[config.mk]
export PLATFORM = asap7
export DESIGN_NAME = rsp_byte_fifo
export DESIGN_NICKNAME = d
export VERILOG_FILES = /design/src/rtl/rsp_byte_fifo.sv
export SDC_FILE = /design/constraint.sdc
export NUM_CORES = 1
export LEC_CHECK = 0
export BUFFER_PORTS_ARGS = -buffer_cell BUFx2_ASAP7_75t_R
export CAP_MARGIN = 25
export CORE_MARGIN = 1.2
export CORE_UTILIZATION = 50
export CORNER = WC
export DETAILED_ROUTE_END_ITERATION = 10
export GPL_TIMING_DRIVEN = 1
export PLACE_DENSITY = 0.71
export SLEW_MARGIN = 20
export SYNTH_ARGS = -nofsm -noshare
export SYNTH_HDL_FRONTEND = slang
export SYNTH_SLANG_ARGS = --single-unit
[constraint.sdc]
# times in ps, capacitances in fF
create_clock -name clk -period 780 [get_ports clk]
set_clock_uncertainty 10 [all_clocks]
set_input_delay 156 -clock clk [delete_from_list [all_inputs] [get_ports clk]]
set_output_delay 156 -clock clk [all_outputs]
set_load 3 [all_outputs]
[src/rtl/rsp_byte_fifo.sv]
// Response byte FIFO between fcr_ctrl (req/ack byte handshake) and rs232_ser
// (first-word-fall-through read port). Registered flags, one accept per two cycles.
module rsp_byte_fifo #(
  parameter int P_WIDTH      = 8,
  parameter int P_DEPTH_LOG2 = 4
) (
  input  logic                  clk,
  input  logic                  rst,
  input  logic                  byte_req,
  input  logic [P_WIDTH-1:0]    byte_data,
  output logic                  byte_ack,
  input  logic                  tx_fifo_rd_en,
  output logic [P_WIDTH-1:0]    tx_fifo_data,
  output logic                  tx_fifo_empty,
  output logic                  fifo_full,
  output logic [P_DEPTH_LOG2:0] fifo_level
);

  localparam int DEPTH = 1 << P_DEPTH_LOG2;
  localparam logic [P_DEPTH_LOG2:0] FULL_COUNT = (P_DEPTH_LOG2 + 1)'(DEPTH);

  logic [P_WIDTH-1:0]      mem [DEPTH];
  logic [P_DEPTH_LOG2-1:0] wr_ptr_q;
  logic [P_DEPTH_LOG2-1:0] rd_ptr_q;
  logic [P_DEPTH_LOG2:0]   count_q;
  logic [P_DEPTH_LOG2:0]   count_next;
  logic                    ack_q;
  logic                    empty_q;
  logic                    full_q;
  logic                    accept;
  logic                    wr_en;
  logic                    rd_en;

  // The ack register doubles as the write strobe: data is captured on the ack cycle,
  // and blocking acceptance while it is high spaces acks at least one cycle apart.
  assign accept = byte_req & ~full_q & ~ack_q;
  assign wr_en  = ack_q;
  assign rd_en  = tx_fifo_rd_en & ~empty_q;

  // NOTE: every variable assigned in always_comb gets a default first, so no latch is inferred.
  always_comb begin
    count_next = count_q;
    if (wr_en && !rd_en) begin
      count_next = count_q + 1'b1;
    end else if (!wr_en && rd_en) begin
      count_next = count_q - 1'b1;
    end
  end

  // NOTE: sequential state uses non-blocking assignments so all registers update together.
  always_ff @(posedge clk or posedge rst) begin
    if (rst) begin
      wr_ptr_q <= '0;
      rd_ptr_q <= '0;
      count_q  <= '0;
      ack_q    <= 1'b0;
      empty_q  <= 1'b1;
      full_q   <= 1'b0;
    end else begin
      ack_q   <= accept;
      count_q <= count_next;
      empty_q <= (count_next == '0);
      full_q  <= (count_next == FULL_COUNT);
      if (wr_en) begin
        wr_ptr_q <= wr_ptr_q + 1'b1;
      end
      if (rd_en) begin
        rd_ptr_q <= rd_ptr_q + 1'b1;
      end
    end
  end

  // NOTE: storage has no reset; stale contents are unreachable because the count gates reads.
  always_ff @(posedge clk) begin
    if (wr_en) begin
      mem[wr_ptr_q] <= byte_data;
    end
  end

  assign byte_ack      = ack_q;
  assign tx_fifo_data  = mem[rd_ptr_q];
  assign tx_fifo_empty = empty_q;
  assign fifo_full     = full_q;
  assign fifo_level    = count_q;

endmodule

# Word level (Yosys, flattened, before mapping)
# Memories as Yosys holds them, arrays and structs flattened.
# Index checks and enable logic that the tools add are counted.
[word_totals]
ram_bits = 128
memories = 1
ff_bits = 16
[mem_list]
columns = ["name", "depth", "word_bits", "rd", "rd_ports_with_merged_regs", "wr", "line_no", "text"]
rows = [
  ["mem", 16, 8, 1, 0, 1, "22", "logic [P_WIDTH-1:0] mem [DEPTH];"],
]
[classes]
mux = 4
add_sub_neg = 4
reduce_logical = 5
eq_ne = 1
n_bitwise = 6
[ops]
columns = ["op", "count"]
rows = [
  ["$mux W5", 2],
  ["$add A4 B1 Y4 const B", 2],
  ["$add A5 B1 Y5 const B", 1],
  ["$eq A5 B5 Y1 const B", 1],
  ["$logic_not A5 Y1", 1],
  ["$sub A5 B1 Y5 const B", 1],
  ["$and A1 B1 Y1", 3],
  ["$not A1 Y1", 3],
  ["$logic_and A1 B1 Y1", 2],
  ["$logic_not A1 Y1", 2],
  ["$mux W1", 2],
]

# Longest topological paths before layout
# Gate-level depths: netlist of run 1.
[depth]
word_depth = 6
ltp_mapped = 7
mapped_depth_nobuf = 4

# Worst setup path before layout of run 1
# Ideal clock, no wire load.
[synth_path]
path_kind = "reg2out"
start = "register rd_ptr_q[0]"
end = "output tx_fifo_data[6]"
arrival_ps = 358.2
setup_slack_ps = 255.8
path_stages_with_launch = 6
cell_sequence = "DFFASRHQNx1 -> BUFx3 -> BUFx2 -> OA211x2 -> OA33x2 -> AND3x1"
[synth_between]
elab_chain_cells = 1
[synth_lines]
columns = ["item", "line_no", "text"]
rows = [
  ["start: declaration", "24", "logic [P_DEPTH_LOG2-1:0] rd_ptr_q;"],
  ["start signal: assignment", "68", "rd_ptr_q <= rd_ptr_q + 1'b1;"],
  ["$mem_v2 Z16 W8", "--", ""],
  ["end: declaration", "13", "output logic [P_WIDTH-1:0] tx_fifo_data,"],
]
# No other way between the ends.

# Final worst setup path of run 1
[layout_path]
start = "register rd_ptr_q[0]"
end = "output tx_fifo_data[5]"
# The elaborated chain is that of the path after synthesis.

==> results of run 1 <==
==> cell type report <==
type                    instances  area, µm²  area share, %
inverters                      81       3.57           3.33
well taps                     104       3.03           2.83
clock buffers                  25       5.39           5.03
multi-input cells             481       47.8           44.6
flip-flops and latches        144       43.4           40.5
tie cells                      16      0.700          0.653
clock inverters                 7      0.846          0.789
repair buffers                 31       2.41           2.25
==> layer usage <==
layer | routed length, µm | global-route usage, % | vias up
M3 | 947 | 16.7 | 319
M5 | 29 | 1.78 | 0
M1 | - | - | 2544
M4 | 158 | 2.70 | 41
M7 | 0 | 0 | -
M6 | 0 | 0 | 0
M2 | 727 | 18.8 | 3619
==> cells by family (layout without fill, tap and decap cells) <==
logic type | count (synthesis) | after routing
AND/OR/NAND/NOR | 260 | 260
AO/OA/AOI/OAI | 211 | 211
buffers and inverters | 148 | 144
flip-flops | 144 | 144
XOR/XNOR | 10 | 10
other | 1 | 16
==> cells in the mapped netlist (all sizes together) <==
library cell	instances	area share, %
NAND2	182	16
DFFHQN	128	37
OA21	117	12
INV	81	3.5
BUF	67	6.8
OA211	64	7.3
NOR2	19	1.7
AO21	18	1.5
OR3	17	1.5
DFFASRHQN	16	6.0
OR4	14	1.4
AND3	12	1.0
XNOR2	9	1.4
OA33	8	1.1
AND2	5	0.43
OR5	5	0.57
OAI21	3	0.34
AND4	2	0.20
OR2	2	0.17
AND5	1	0.29
AO211	1	0.23
NOR3	1	0.16
TIEHI	1	0.043
XOR2	1	0.16
==> state kept, by name, indices dropped and copies added (netlist names) <==
signal / count
mem: 128
fifo_level: 5
rd_ptr_q: 4
wr_ptr_q: 4
byte_ack: 1
fifo_full: 1
tx_fifo_empty: 1
==> power by group through the flow <==
| stage | combinational, mW | clock [mW] | sequential [mW] |
|---|---|---|---|
| 2_1_floorplan | 0.401 | 0 | 0.396 |
| 3_3_place_gp | 0.421 | 0 | 0.412 |
| 3_5_place_dp | 0.426 | 0 | 0.413 |
| 4_1_cts | 0.429 | 0.188 | 0.408 |
| 5_1_grt | 0.451 | 0.193 | 0.414 |
| 6_report | 0.430 | 0.187 | 0.408 |
==> worst max path at each step <==
stage,start,slack (ps),to
detailed placement,rd_ptr_q[0],178,tx_fifo_data[7]
CTS,rd_ptr_q[0],40,tx_fifo_data[7]
floorplan,rd_ptr_q[0],256,tx_fifo_data[6]
finish,rd_ptr_q[0],25,tx_fifo_data[5]
global route,rd_ptr_q[0],17,tx_fifo_data[7]
global placement,rd_ptr_q[0],183,tx_fifo_data[7]
==> critical path, delay by kind of cell (launching register included) <==
| kind | cells | cell delay, ps |
|---|---|---|
| compound gates | 2 | 176 |
| buf+inv | 2 | 136 |
| flops | 1 | 96 |
| simple gates | 1 | 30 |
==> flow_metrics.env, run 1 <==
export IMPL_clk_pin_slew_worst_paths_ps=25
export IMPL_stdcell_count=889
export IMPL_whs_path_depth=2
export IMPL_ctsResizeCount=0
export IMPL_finalCritPeriodShare_pct=96.9
export IMPL_ys_seq_area_share_pct=42.6
export IMPL_clk_latency_ps=126
export IMPL_fillerInstances=983
export IMPL_vias=6523
export IMPL_combinationalPowerShare_pct=41.9
export IMPL_avgViaCountPerCell=7.34
export IMPL_initial_core_util_pct=51.0
export IMPL_utilization_pct=53.7
export IMPL_synthXorXnorAreaFrac_pct=1.58
export IMPL_die_h_um=16.7
export IMPL_cts_sinks=144
export IMPL_die_area_um2=278
export IMPL_outcome="complete, no violations"
export IMPL_syn_area_um2=102
export IMPL_synthAdderAreaFrac_pct=0
export IMPL_reg2reg_slack_ps=254
export IMPL_p_sw_uw=331
export IMPL_grtUsageTotal_pct=8.21
export IMPL_placement_rows=52
export IMPL_final_common_cell="NAND2x1"
export IMPL_core_area_um2=199
export IMPL_intPower_uw=693
export IMPL_rsz0062_at_grt="no"
export IMPL_p_leak_nw=1130
export IMPL_place_gp_congestion=0.561
export IMPL_setup_tns_ps=0
export IMPL_worstPathMaxFanout=83
export IMPL_layout_min_cycle_time_ps=755
export IMPL_wl_um=1860
export IMPL_fin_area_um2=107
export IMPL_synth_seq_cells=144
export IMPL_layout_nets=784
export IMPL_worst_path_max_delay_cell="OA211x2"
export IMPL_min_from="byte_req"
export IMPL_setup_violations=0
export IMPL_cts_root_buf="BUFx4"
export IMPL_avgSynthCellArea_um2=0.132
export IMPL_cp_start_kind="register"
export IMPL_drt_first_iter_violations=134
export IMPL_postRouteAntennaNets=0
export IMPL_grt_pass1_vias=6068
export IMPL_grt_remaining_overflow=0
export IMPL_rr_worst_depth=4
export IMPL_grt_pass1_wl_um=2970
export IMPL_slew_violations=0
export IMPL_hold_slack_ps=42.6
export IMPL_r2r_end="mem[11][2]"
export IMPL_maxCapViolCount=0
export IMPL_cts_buffer_depth=2
export IMPL_worst_setup_path_end_kind="primary output"
export IMPL_synth_comb_area_leader="simple AND/OR/NAND/NOR gates"
export IMPL_reg2reg_from="byte_ack"
export IMPL_worstPathCellList="BUFx5 -> OA211x2 -> OA33x2 -> AND3x1 -> BUFx2"
export IMPL_worstPathRequired_ps=614
export IMPL_slew_headroom_pct=25.2
export IMPL_critPathMaxStageDelay_ps=108
export IMPL_wl_per_cell_um=2.09
export IMPL_grt_max_degree=84
export IMPL_synth_compound_area_share_pct=22.3
export IMPL_cts_tree="done"
export IMPL_cts_buffers_inserted=17
export IMPL_syn_to_final_growth_pct=5.27
export IMPL_sequentialPowerShare_pct=39.8
export IMPL_critical_path_class="reg -> out"
export IMPL_synth_cell_types=31
export IMPL_first_pass_iters=4
export IMPL_holdPathEnd="byte_ack"
export IMPL_drive_gt1_share_pct=35.0
export IMPL_clock_fmax_ghz=1.32
export IMPL_final_cell_mix="NAND2x1, DFFHQNx1, OA21x2, INVx1, OA211x2"
export IMPL_worstMarginPinSlew_ps=240
export IMPL_ios=28
export IMPL_p_sw_share_pct=32.3
export IMPL_yosys_warnings=1
export IMPL_port_buffers=27
export IMPL_p_clk_share_pct=18.3
export IMPL_post_dp_hpwl_um=1210
export IMPL_fp_dieW_um=16.7
export IMPL_setup_slack_ps=24.5
export IMPL_n_antenna_cell=0
export IMPL_hold_path_class="in -> reg"
export IMPL_final_hold_viol_count=0
export IMPL_yosys_area_share_simple_pct=23.1
export IMPL_place_inst=855
export IMPL_synthCells=774
export IMPL_cts_setup_buffers=0
export IMPL_crit_arrival_ps=589
export IMPL_drc_errors=0
export IMPL_peakVddDrop_uv=2680
export IMPL_p_total_mw=1.03
export IMPL_power_density_nw_per_um2=9570
export IMPL_ctsHtreeMaxLevel=4
export IMPL_postCtsHoldBufs=0
export IMPL_dpl_cell_area_um2=101
export IMPL_pre_cts_slack_ps=178
Note: power is estimated with default switching activity, not from simulation.
==> run 2, diff against run 1 <==
--- a/config.mk
+++ b/config.mk
@@ -5,6 +5,7 @@
 export SDC_FILE = /design/constraint.sdc
 export NUM_CORES = 1
 export LEC_CHECK = 0
+export ABC_AREA = 1
 export BUFFER_PORTS_ARGS = -buffer_cell BUFx2_ASAP7_75t_R
 export CAP_MARGIN = 25
 export CORE_MARGIN = 1.2
==> run 2 against run 1 <==
Compared with the run above:
- clock-buffer cell count shrank 1
- critical path depth grew 4
- area after synthesis shrank 0.26%
- flip-flop and latch count is the same
- design area grew 0.11%
==> flow_metrics.env, run 2 <==
export IMPL_first_pass_iters=4
export IMPL_postCtsHoldBufs=0
export IMPL_cts_buffer_depth=2
export IMPL_worstPathMaxFanout=26
export IMPL_place_gp_congestion=0.549
export IMPL_worstMarginPinSlew_ps=248
export IMPL_peakVddDrop_uv=2690
export IMPL_synthCells=757
export IMPL_worstPathRequired_ps=614
export IMPL_port_buffers=27
export IMPL_multi_input_area_um2=49.2
export IMPL_cts_sinks=144
export IMPL_async_flop_share_pct=11.1
export IMPL_drt_first_iter_violations=131
export IMPL_grt_max_degree=63
export IMPL_die_h_um=16.6
export IMPL_netlist_area_leader_share_pct=36.8
export IMPL_layout_nets=773
export IMPL_final_hold_viol_count=0
export IMPL_clk_pin_slew_worst_paths_ps=24
export IMPL_slew_headroom_pct=22.6
export IMPL_drive_gt1_share_pct=24.8
export IMPL_grt_pass1_wl_um=3070
export IMPL_reg2reg_from="byte_ack"
export IMPL_synthTopCellsByCount="AO21x1, DFFHQNx1, NOR2x1"
export IMPL_syn_area_um2=102
export IMPL_yosysTopAreaCell="DFFHQNx1"
export IMPL_die_area_um2=277
export IMPL_initial_core_util_pct=50.9
export IMPL_rr_worst_depth=4
export IMPL_r2r_end="mem[9][2]"
export IMPL_slew_violations=0
export IMPL_final_cell_mix="AO21x1, DFFHQNx1, NOR2x1, NAND2x1, OA21x2"
export IMPL_setup_tns_ps=0
export IMPL_fin_area_um2=107
export IMPL_cts_buffers_inserted=17
export IMPL_avgViaCountPerCell=7.33
export IMPL_regMostFlops="mem"
export IMPL_cp_start_kind="register"
export IMPL_cts_root_buf="BUFx4"
export IMPL_clock_fmax_ghz=1.34
export IMPL_setup_violations=0
export IMPL_hold_slack_ps=36.8
export IMPL_avgSynthCellArea_um2=0.134
export IMPL_ys_top_cells_by_area="DFFHQNx1, AO21x1, OA21x2, NOR2x1, NAND2x1"
export IMPL_reg2reg_slack_ps=298
export IMPL_fp_dieW_um=16.6
export IMPL_grt_pass1_vias=5950
export IMPL_cts_setup_buffers=0
export IMPL_postRouteAntennaNets=0
export IMPL_cp_startpoint="rd_ptr_q[0]"
export IMPL_ctsHtreeMaxLevel=4
export IMPL_worst_setup_path_end_kind="primary output"
export IMPL_clk_latency_ps=125
export IMPL_grtUsageTotal_pct=8.61
export IMPL_outcome="complete, no violations"
export IMPL_p_leak_nw=1180
export IMPL_wl_per_cell_um=2.22
export IMPL_synth_seq_cells=144
export IMPL_ctsResizeCount=0
export IMPL_synth_ff_type="DFFHQNx1"
export IMPL_critPathCapture="tx_fifo_data[0]"
export IMPL_hold_path_class="in -> async"
export IMPL_maxCapViolCount=0
export IMPL_final_common_cell="AO21x1"
export IMPL_n_antenna_cell=0
export IMPL_seq_area_um2=43.4
export IMPL_layout_min_cycle_time_ps=745
export IMPL_grt_remaining_overflow=0
export IMPL_drc_errors=0
export IMPL_dpl_cell_area_um2=100
export IMPL_vias=6435
export IMPL_wl_um=1950
export IMPL_core_area_um2=199
export IMPL_p_total_mw=1.07
export IMPL_post_dp_hpwl_um=1230
export IMPL_syn_to_final_growth_pct=5.66
export IMPL_yosys_warnings=1
export IMPL_fillerInstances=997
export IMPL_finalCritPeriodShare_pct=95.5
export IMPL_synth_cell_types=30
export IMPL_cts_tree="done"
export IMPL_rsz0062_at_grt="no"
export IMPL_yosysMostFrequentCell="AO21x1"
export IMPL_largest_register_ffs=128
export IMPL_power_density_nw_per_um2=9950
export IMPL_ys_seq_area_share_pct=42.7
export IMPL_ios=28
export IMPL_utilization_pct=53.8
export IMPL_crit_arrival_ps=579
export IMPL_placement_rows=52
export IMPL_critical_path_class="reg -> out"
## run 2: cell count changes after synthesis, moves of 9 or more
cell / previous run / this run
AO21x1: 18 / 191
OA211x2: 64 / 0
NOR2x1: 18 / 82
NAND2x1: 182 / 80
XNOR2x2: 9 / 0
BUFx3: 22 / 8
INVx1: 79 / 23
XOR2x2: 1 / 12
OR4x1: 14 / 0
OA21x2: 117 / 79
## run 2: routing by layer
| layer | global-route usage (%) | routed length (µm) | up-vias |
|---|---|---|---|
| M7 | 0.306 | 7 | - |
| M6 | 0.0899 | 1 | 2 |
| M5 | 1.54 | 29 | 2 |
| M4 | 2.33 | 144 | 47 |
| M3 | 17.9 | 992 | 329 |
| M2 | 19.8 | 770 | 3552 |
| M1 | - | - | 2503 |
## run 2: critical path, stage by stage, from the launching register on
cell and delay [ps]:
DFFASRHQNx1 105, BUFx3 66, BUFx12f 48, BUFx12f 39
AO21x1 36, AO21x1 36, NAND2x1 23, NOR2x1 20
OAI22x1 27, BUFx2 41
## run 2: worst min path at each step
stage	start	depth (start not counted)	end	slack, ps
after global routing	rst	2	wr_ptr_q[1]	33
after CTS	byte_req	2	byte_ack	41
after global placement	fifo_full	1	byte_ack	82
final	rst	2	rd_ptr_q[2]	37
after floorplan	fifo_full	1	byte_ack	81
after detailed placement	fifo_full	1	byte_ack	83
## run 2: per-stage QoR
step | setup slack, ps | instances
floorplan | 269 | 772
global placement | 164 | 838
detailed placement | 173 | 840
CTS | 36.0 | 872
global route | 10.4 | 878
finish | 35.5 | 878
## run 2: cell type report
cell class,count,share of cell area (%)
Multi-Input combinational cell,516,45.9
Sequential cell,144,40.5
Clock buffer,24,5.00
Timing Repair Buffer,38,3.22
Tap cell,104,2.83
Inverter,28,1.29
Clock inverter,8,0.652
Tie cell,16,0.652
## run 2: cell families after synthesis
logic type | Yosys count | share of synthesized area, %
XOR/XNOR | 12 | 1.90
buffers and inverters | 96 | 8.72
flip-flops | 144 | 42.7
AO/OA/AOI/OAI | 290 | 26.9
AND/OR/NAND/NOR | 214 | 19.7
other | 1 | 0.0431
## run 2: where the power goes
part           switching, mW  internal [mW]
clock network         0.0705          0.118
registers             0.0673          0.328
logic                  0.226          0.256
total                  0.363          0.703
==> run 3, diff against run 2 <==
--- a/config.mk
+++ b/config.mk
@@ -11,6 +11,7 @@
 export CORE_MARGIN = 1.2
 export CORE_UTILIZATION = 50
 export CORNER = WC
+export CTS_BUF_LIST = BUFx16f_ASAP7_75t_R
 export DETAILED_ROUTE_END_ITERATION = 10
 export GPL_TIMING_DRIVEN = 1
 export PLACE_DENSITY = 0.71
==> run 3 against run 2 <==
Compared with the run above:
- critical endpoint is now tx_fifo_data[6]
- non-clock buffer count did not move
- maximum frequency rose by 6.0%
- die area did not move
- design area rose by 1.2%
==> flow_metrics.env, run 3 (synthesis gave the netlist of run 2 again) <==
export IMPL_n_antenna_cell=0
export IMPL_cts_root_buf="BUFx16f"
export IMPL_worstPathCellList="BUFx3 -> BUFx12f -> BUFx12f -> AO21x1 -> OA21x2 -> AO21x1 -> OAI22x1 -> BUFx2"
export IMPL_wl_per_cell_um=2.22
export IMPL_worst_path_max_delay_cell="DFFASRHQNx1"
export IMPL_worst_path_stages=8
export IMPL_layout_nets=773
export IMPL_worstMarginPinSlew_ps=249
export IMPL_slew_violations=0
export IMPL_largest_register_ffs=128
export IMPL_grt_pass1_wl_um=3080
export IMPL_cts_tree="done"
export IMPL_clock_fmax_ghz=1.42
export IMPL_finalCritPeriodShare_pct=90.1
export IMPL_vias=6437
export IMPL_drc_errors=0
export IMPL_reg2reg_slack_ps=299
export IMPL_cts_setup_buffers=0
export IMPL_critPathMaxStageDelay_ps=103
export IMPL_regMostFlops="mem"
export IMPL_peakVddDrop_uv=3090
export IMPL_reg2reg_from="byte_ack"
export IMPL_postCtsHoldBufs=0
export IMPL_post_dp_hpwl_um=1230
export IMPL_power_density_nw_per_um2=10100
export IMPL_placement_rows=52
export IMPL_crit_arrival_ps=537
export IMPL_ctsHtreeMaxLevel=4
export IMPL_p_leak_nw=1210
export IMPL_final_common_cell="AO21x1"
export IMPL_cp_top_family="buffers and inverters"
export IMPL_first_pass_iters=4
export IMPL_rr_worst_depth=4
export IMPL_ctsResizeCount=0
export IMPL_ios=28
export IMPL_initial_core_util_pct=50.9
export IMPL_cts_buffers_inserted=17
export IMPL_clk_pin_slew_worst_paths_ps=17
export IMPL_grt_remaining_overflow=0
export IMPL_port_buffers=27
export IMPL_drt_first_iter_violations=125
export IMPL_rsz0062_at_grt="no"
export IMPL_avgViaCountPerCell=7.33
export IMPL_drive_gt1_share_pct=24.7
export IMPL_hold_path_class="in -> async"
export IMPL_p_total_mw=1.10
export IMPL_slew_headroom_pct=22.3
export IMPL_clk_latency_ps=83
export IMPL_grtUsageTotal_pct=8.66
export IMPL_final_cell_mix="AO21x1, DFFHQNx1, NOR2x1, NAND2x1, OA21x2"
export IMPL_syn_to_final_growth_pct=6.91
export IMPL_cp_start_kind="register"
export IMPL_critPathBufInv=4
export IMPL_worst_setup_path_end_kind="primary output"
export IMPL_fillerInstances=990
export IMPL_die_h_um=16.6
export IMPL_grt_max_degree=63
export IMPL_layout_min_cycle_time_ps=703
export IMPL_maxCapViolCount=0
export IMPL_worstPathMaxFanout=26
export IMPL_cts_sinks=144
export IMPL_postRouteAntennaNets=0
export IMPL_critical_path_class="reg -> out"
export IMPL_setup_violations=0
export IMPL_grt_pass1_vias=5956
export IMPL_die_area_um2=277
export IMPL_outcome="complete, no violations"
export IMPL_core_area_um2=199
export IMPL_final_hold_viol_count=0
export IMPL_r2r_end="mem[13][4]"
export IMPL_fp_dieW_um=16.6
export IMPL_setup_tns_ps=0
export IMPL_place_gp_congestion=0.549
export IMPL_wl_um=1950
export IMPL_cts_buffer_depth=2
export IMPL_worstPathRequired_ps=614
export IMPL_utilization_pct=54.4
run 3: changes by cell type in the layout (fill, tap and decap cells not counted), sizes merged:
cell	before	now
BUF	62	58
INV	36	40
run 3: metal layers:
layer / track usage (%) / part of all wire [%] / wire length, µm
M3: 18.1 / 51 / 1000
M6: 0 / 0 / 0
M7: 0 / 0 / 0
M2: 19.7 / 39 / 755
M5: 1.75 / 1.7 / 34
M4: 2.49 / 7.9 / 154
run 3: final cells by class:
type | count | area, µm² | area share, %
Tap cell | 104 | 3.03 | 2.79
Tie cell | 16 | 0.700 | 0.645
Sequential cell | 144 | 43.4 | 40.0
Timing Repair Buffer | 38 | 3.46 | 3.18
Clock buffer | 20 | 6.42 | 5.91
Inverter | 28 | 1.39 | 1.28
Clock inverter | 12 | 0.919 | 0.846
Multi-Input combinational cell | 516 | 49.2 | 45.4
run 3: worst max-delay path by stage:
stage | startpoint | endpoint | slack, ps
after floorplan | rd_ptr_q[0] | tx_fifo_data[0] | 269
after global placement | rd_ptr_q[0] | tx_fifo_data[2] | 164
after detailed placement | rd_ptr_q[0] | tx_fifo_data[0] | 173
after CTS | rd_ptr_q[0] | tx_fifo_data[0] | 82
after global routing | rd_ptr_q[0] | tx_fifo_data[0] | 58
final | rd_ptr_q[0] | tx_fifo_data[6] | 77
run 3: stage by stage:
| step | cell area [µm²] | std cells | hold slack, ps | setup WS, ps |
|---|---|---|---|---|
| 5_1_grt | 109 | 878 | 79.9 | 58.4 |
| 4_1_cts | 108 | 872 | 83.1 | 81.5 |
| 3_5_place_dp | 100 | 840 | 83.3 | 173 |
| 2_1_floorplan | 102 | 772 | 81.1 | 269 |
| 6_report | 109 | 878 | 79.6 | 77.4 |
| 3_3_place_gp | 99.9 | 838 | 82.4 | 164 |
run 3: report_power, final:
part	total (mW)	internal (mW)	switching (mW)
sequential	0.397	0.330	0.0671
clock	0.221	0.142	0.0790
combinational	0.483	0.256	0.226
run 3: worst register-to-register path, stage delays in order (launching register included):
cell,delay [ps]
DFFASRHQNx1,147
NOR2x2,53
NAND2x1,42
OR3x1,130
OA21x2,73
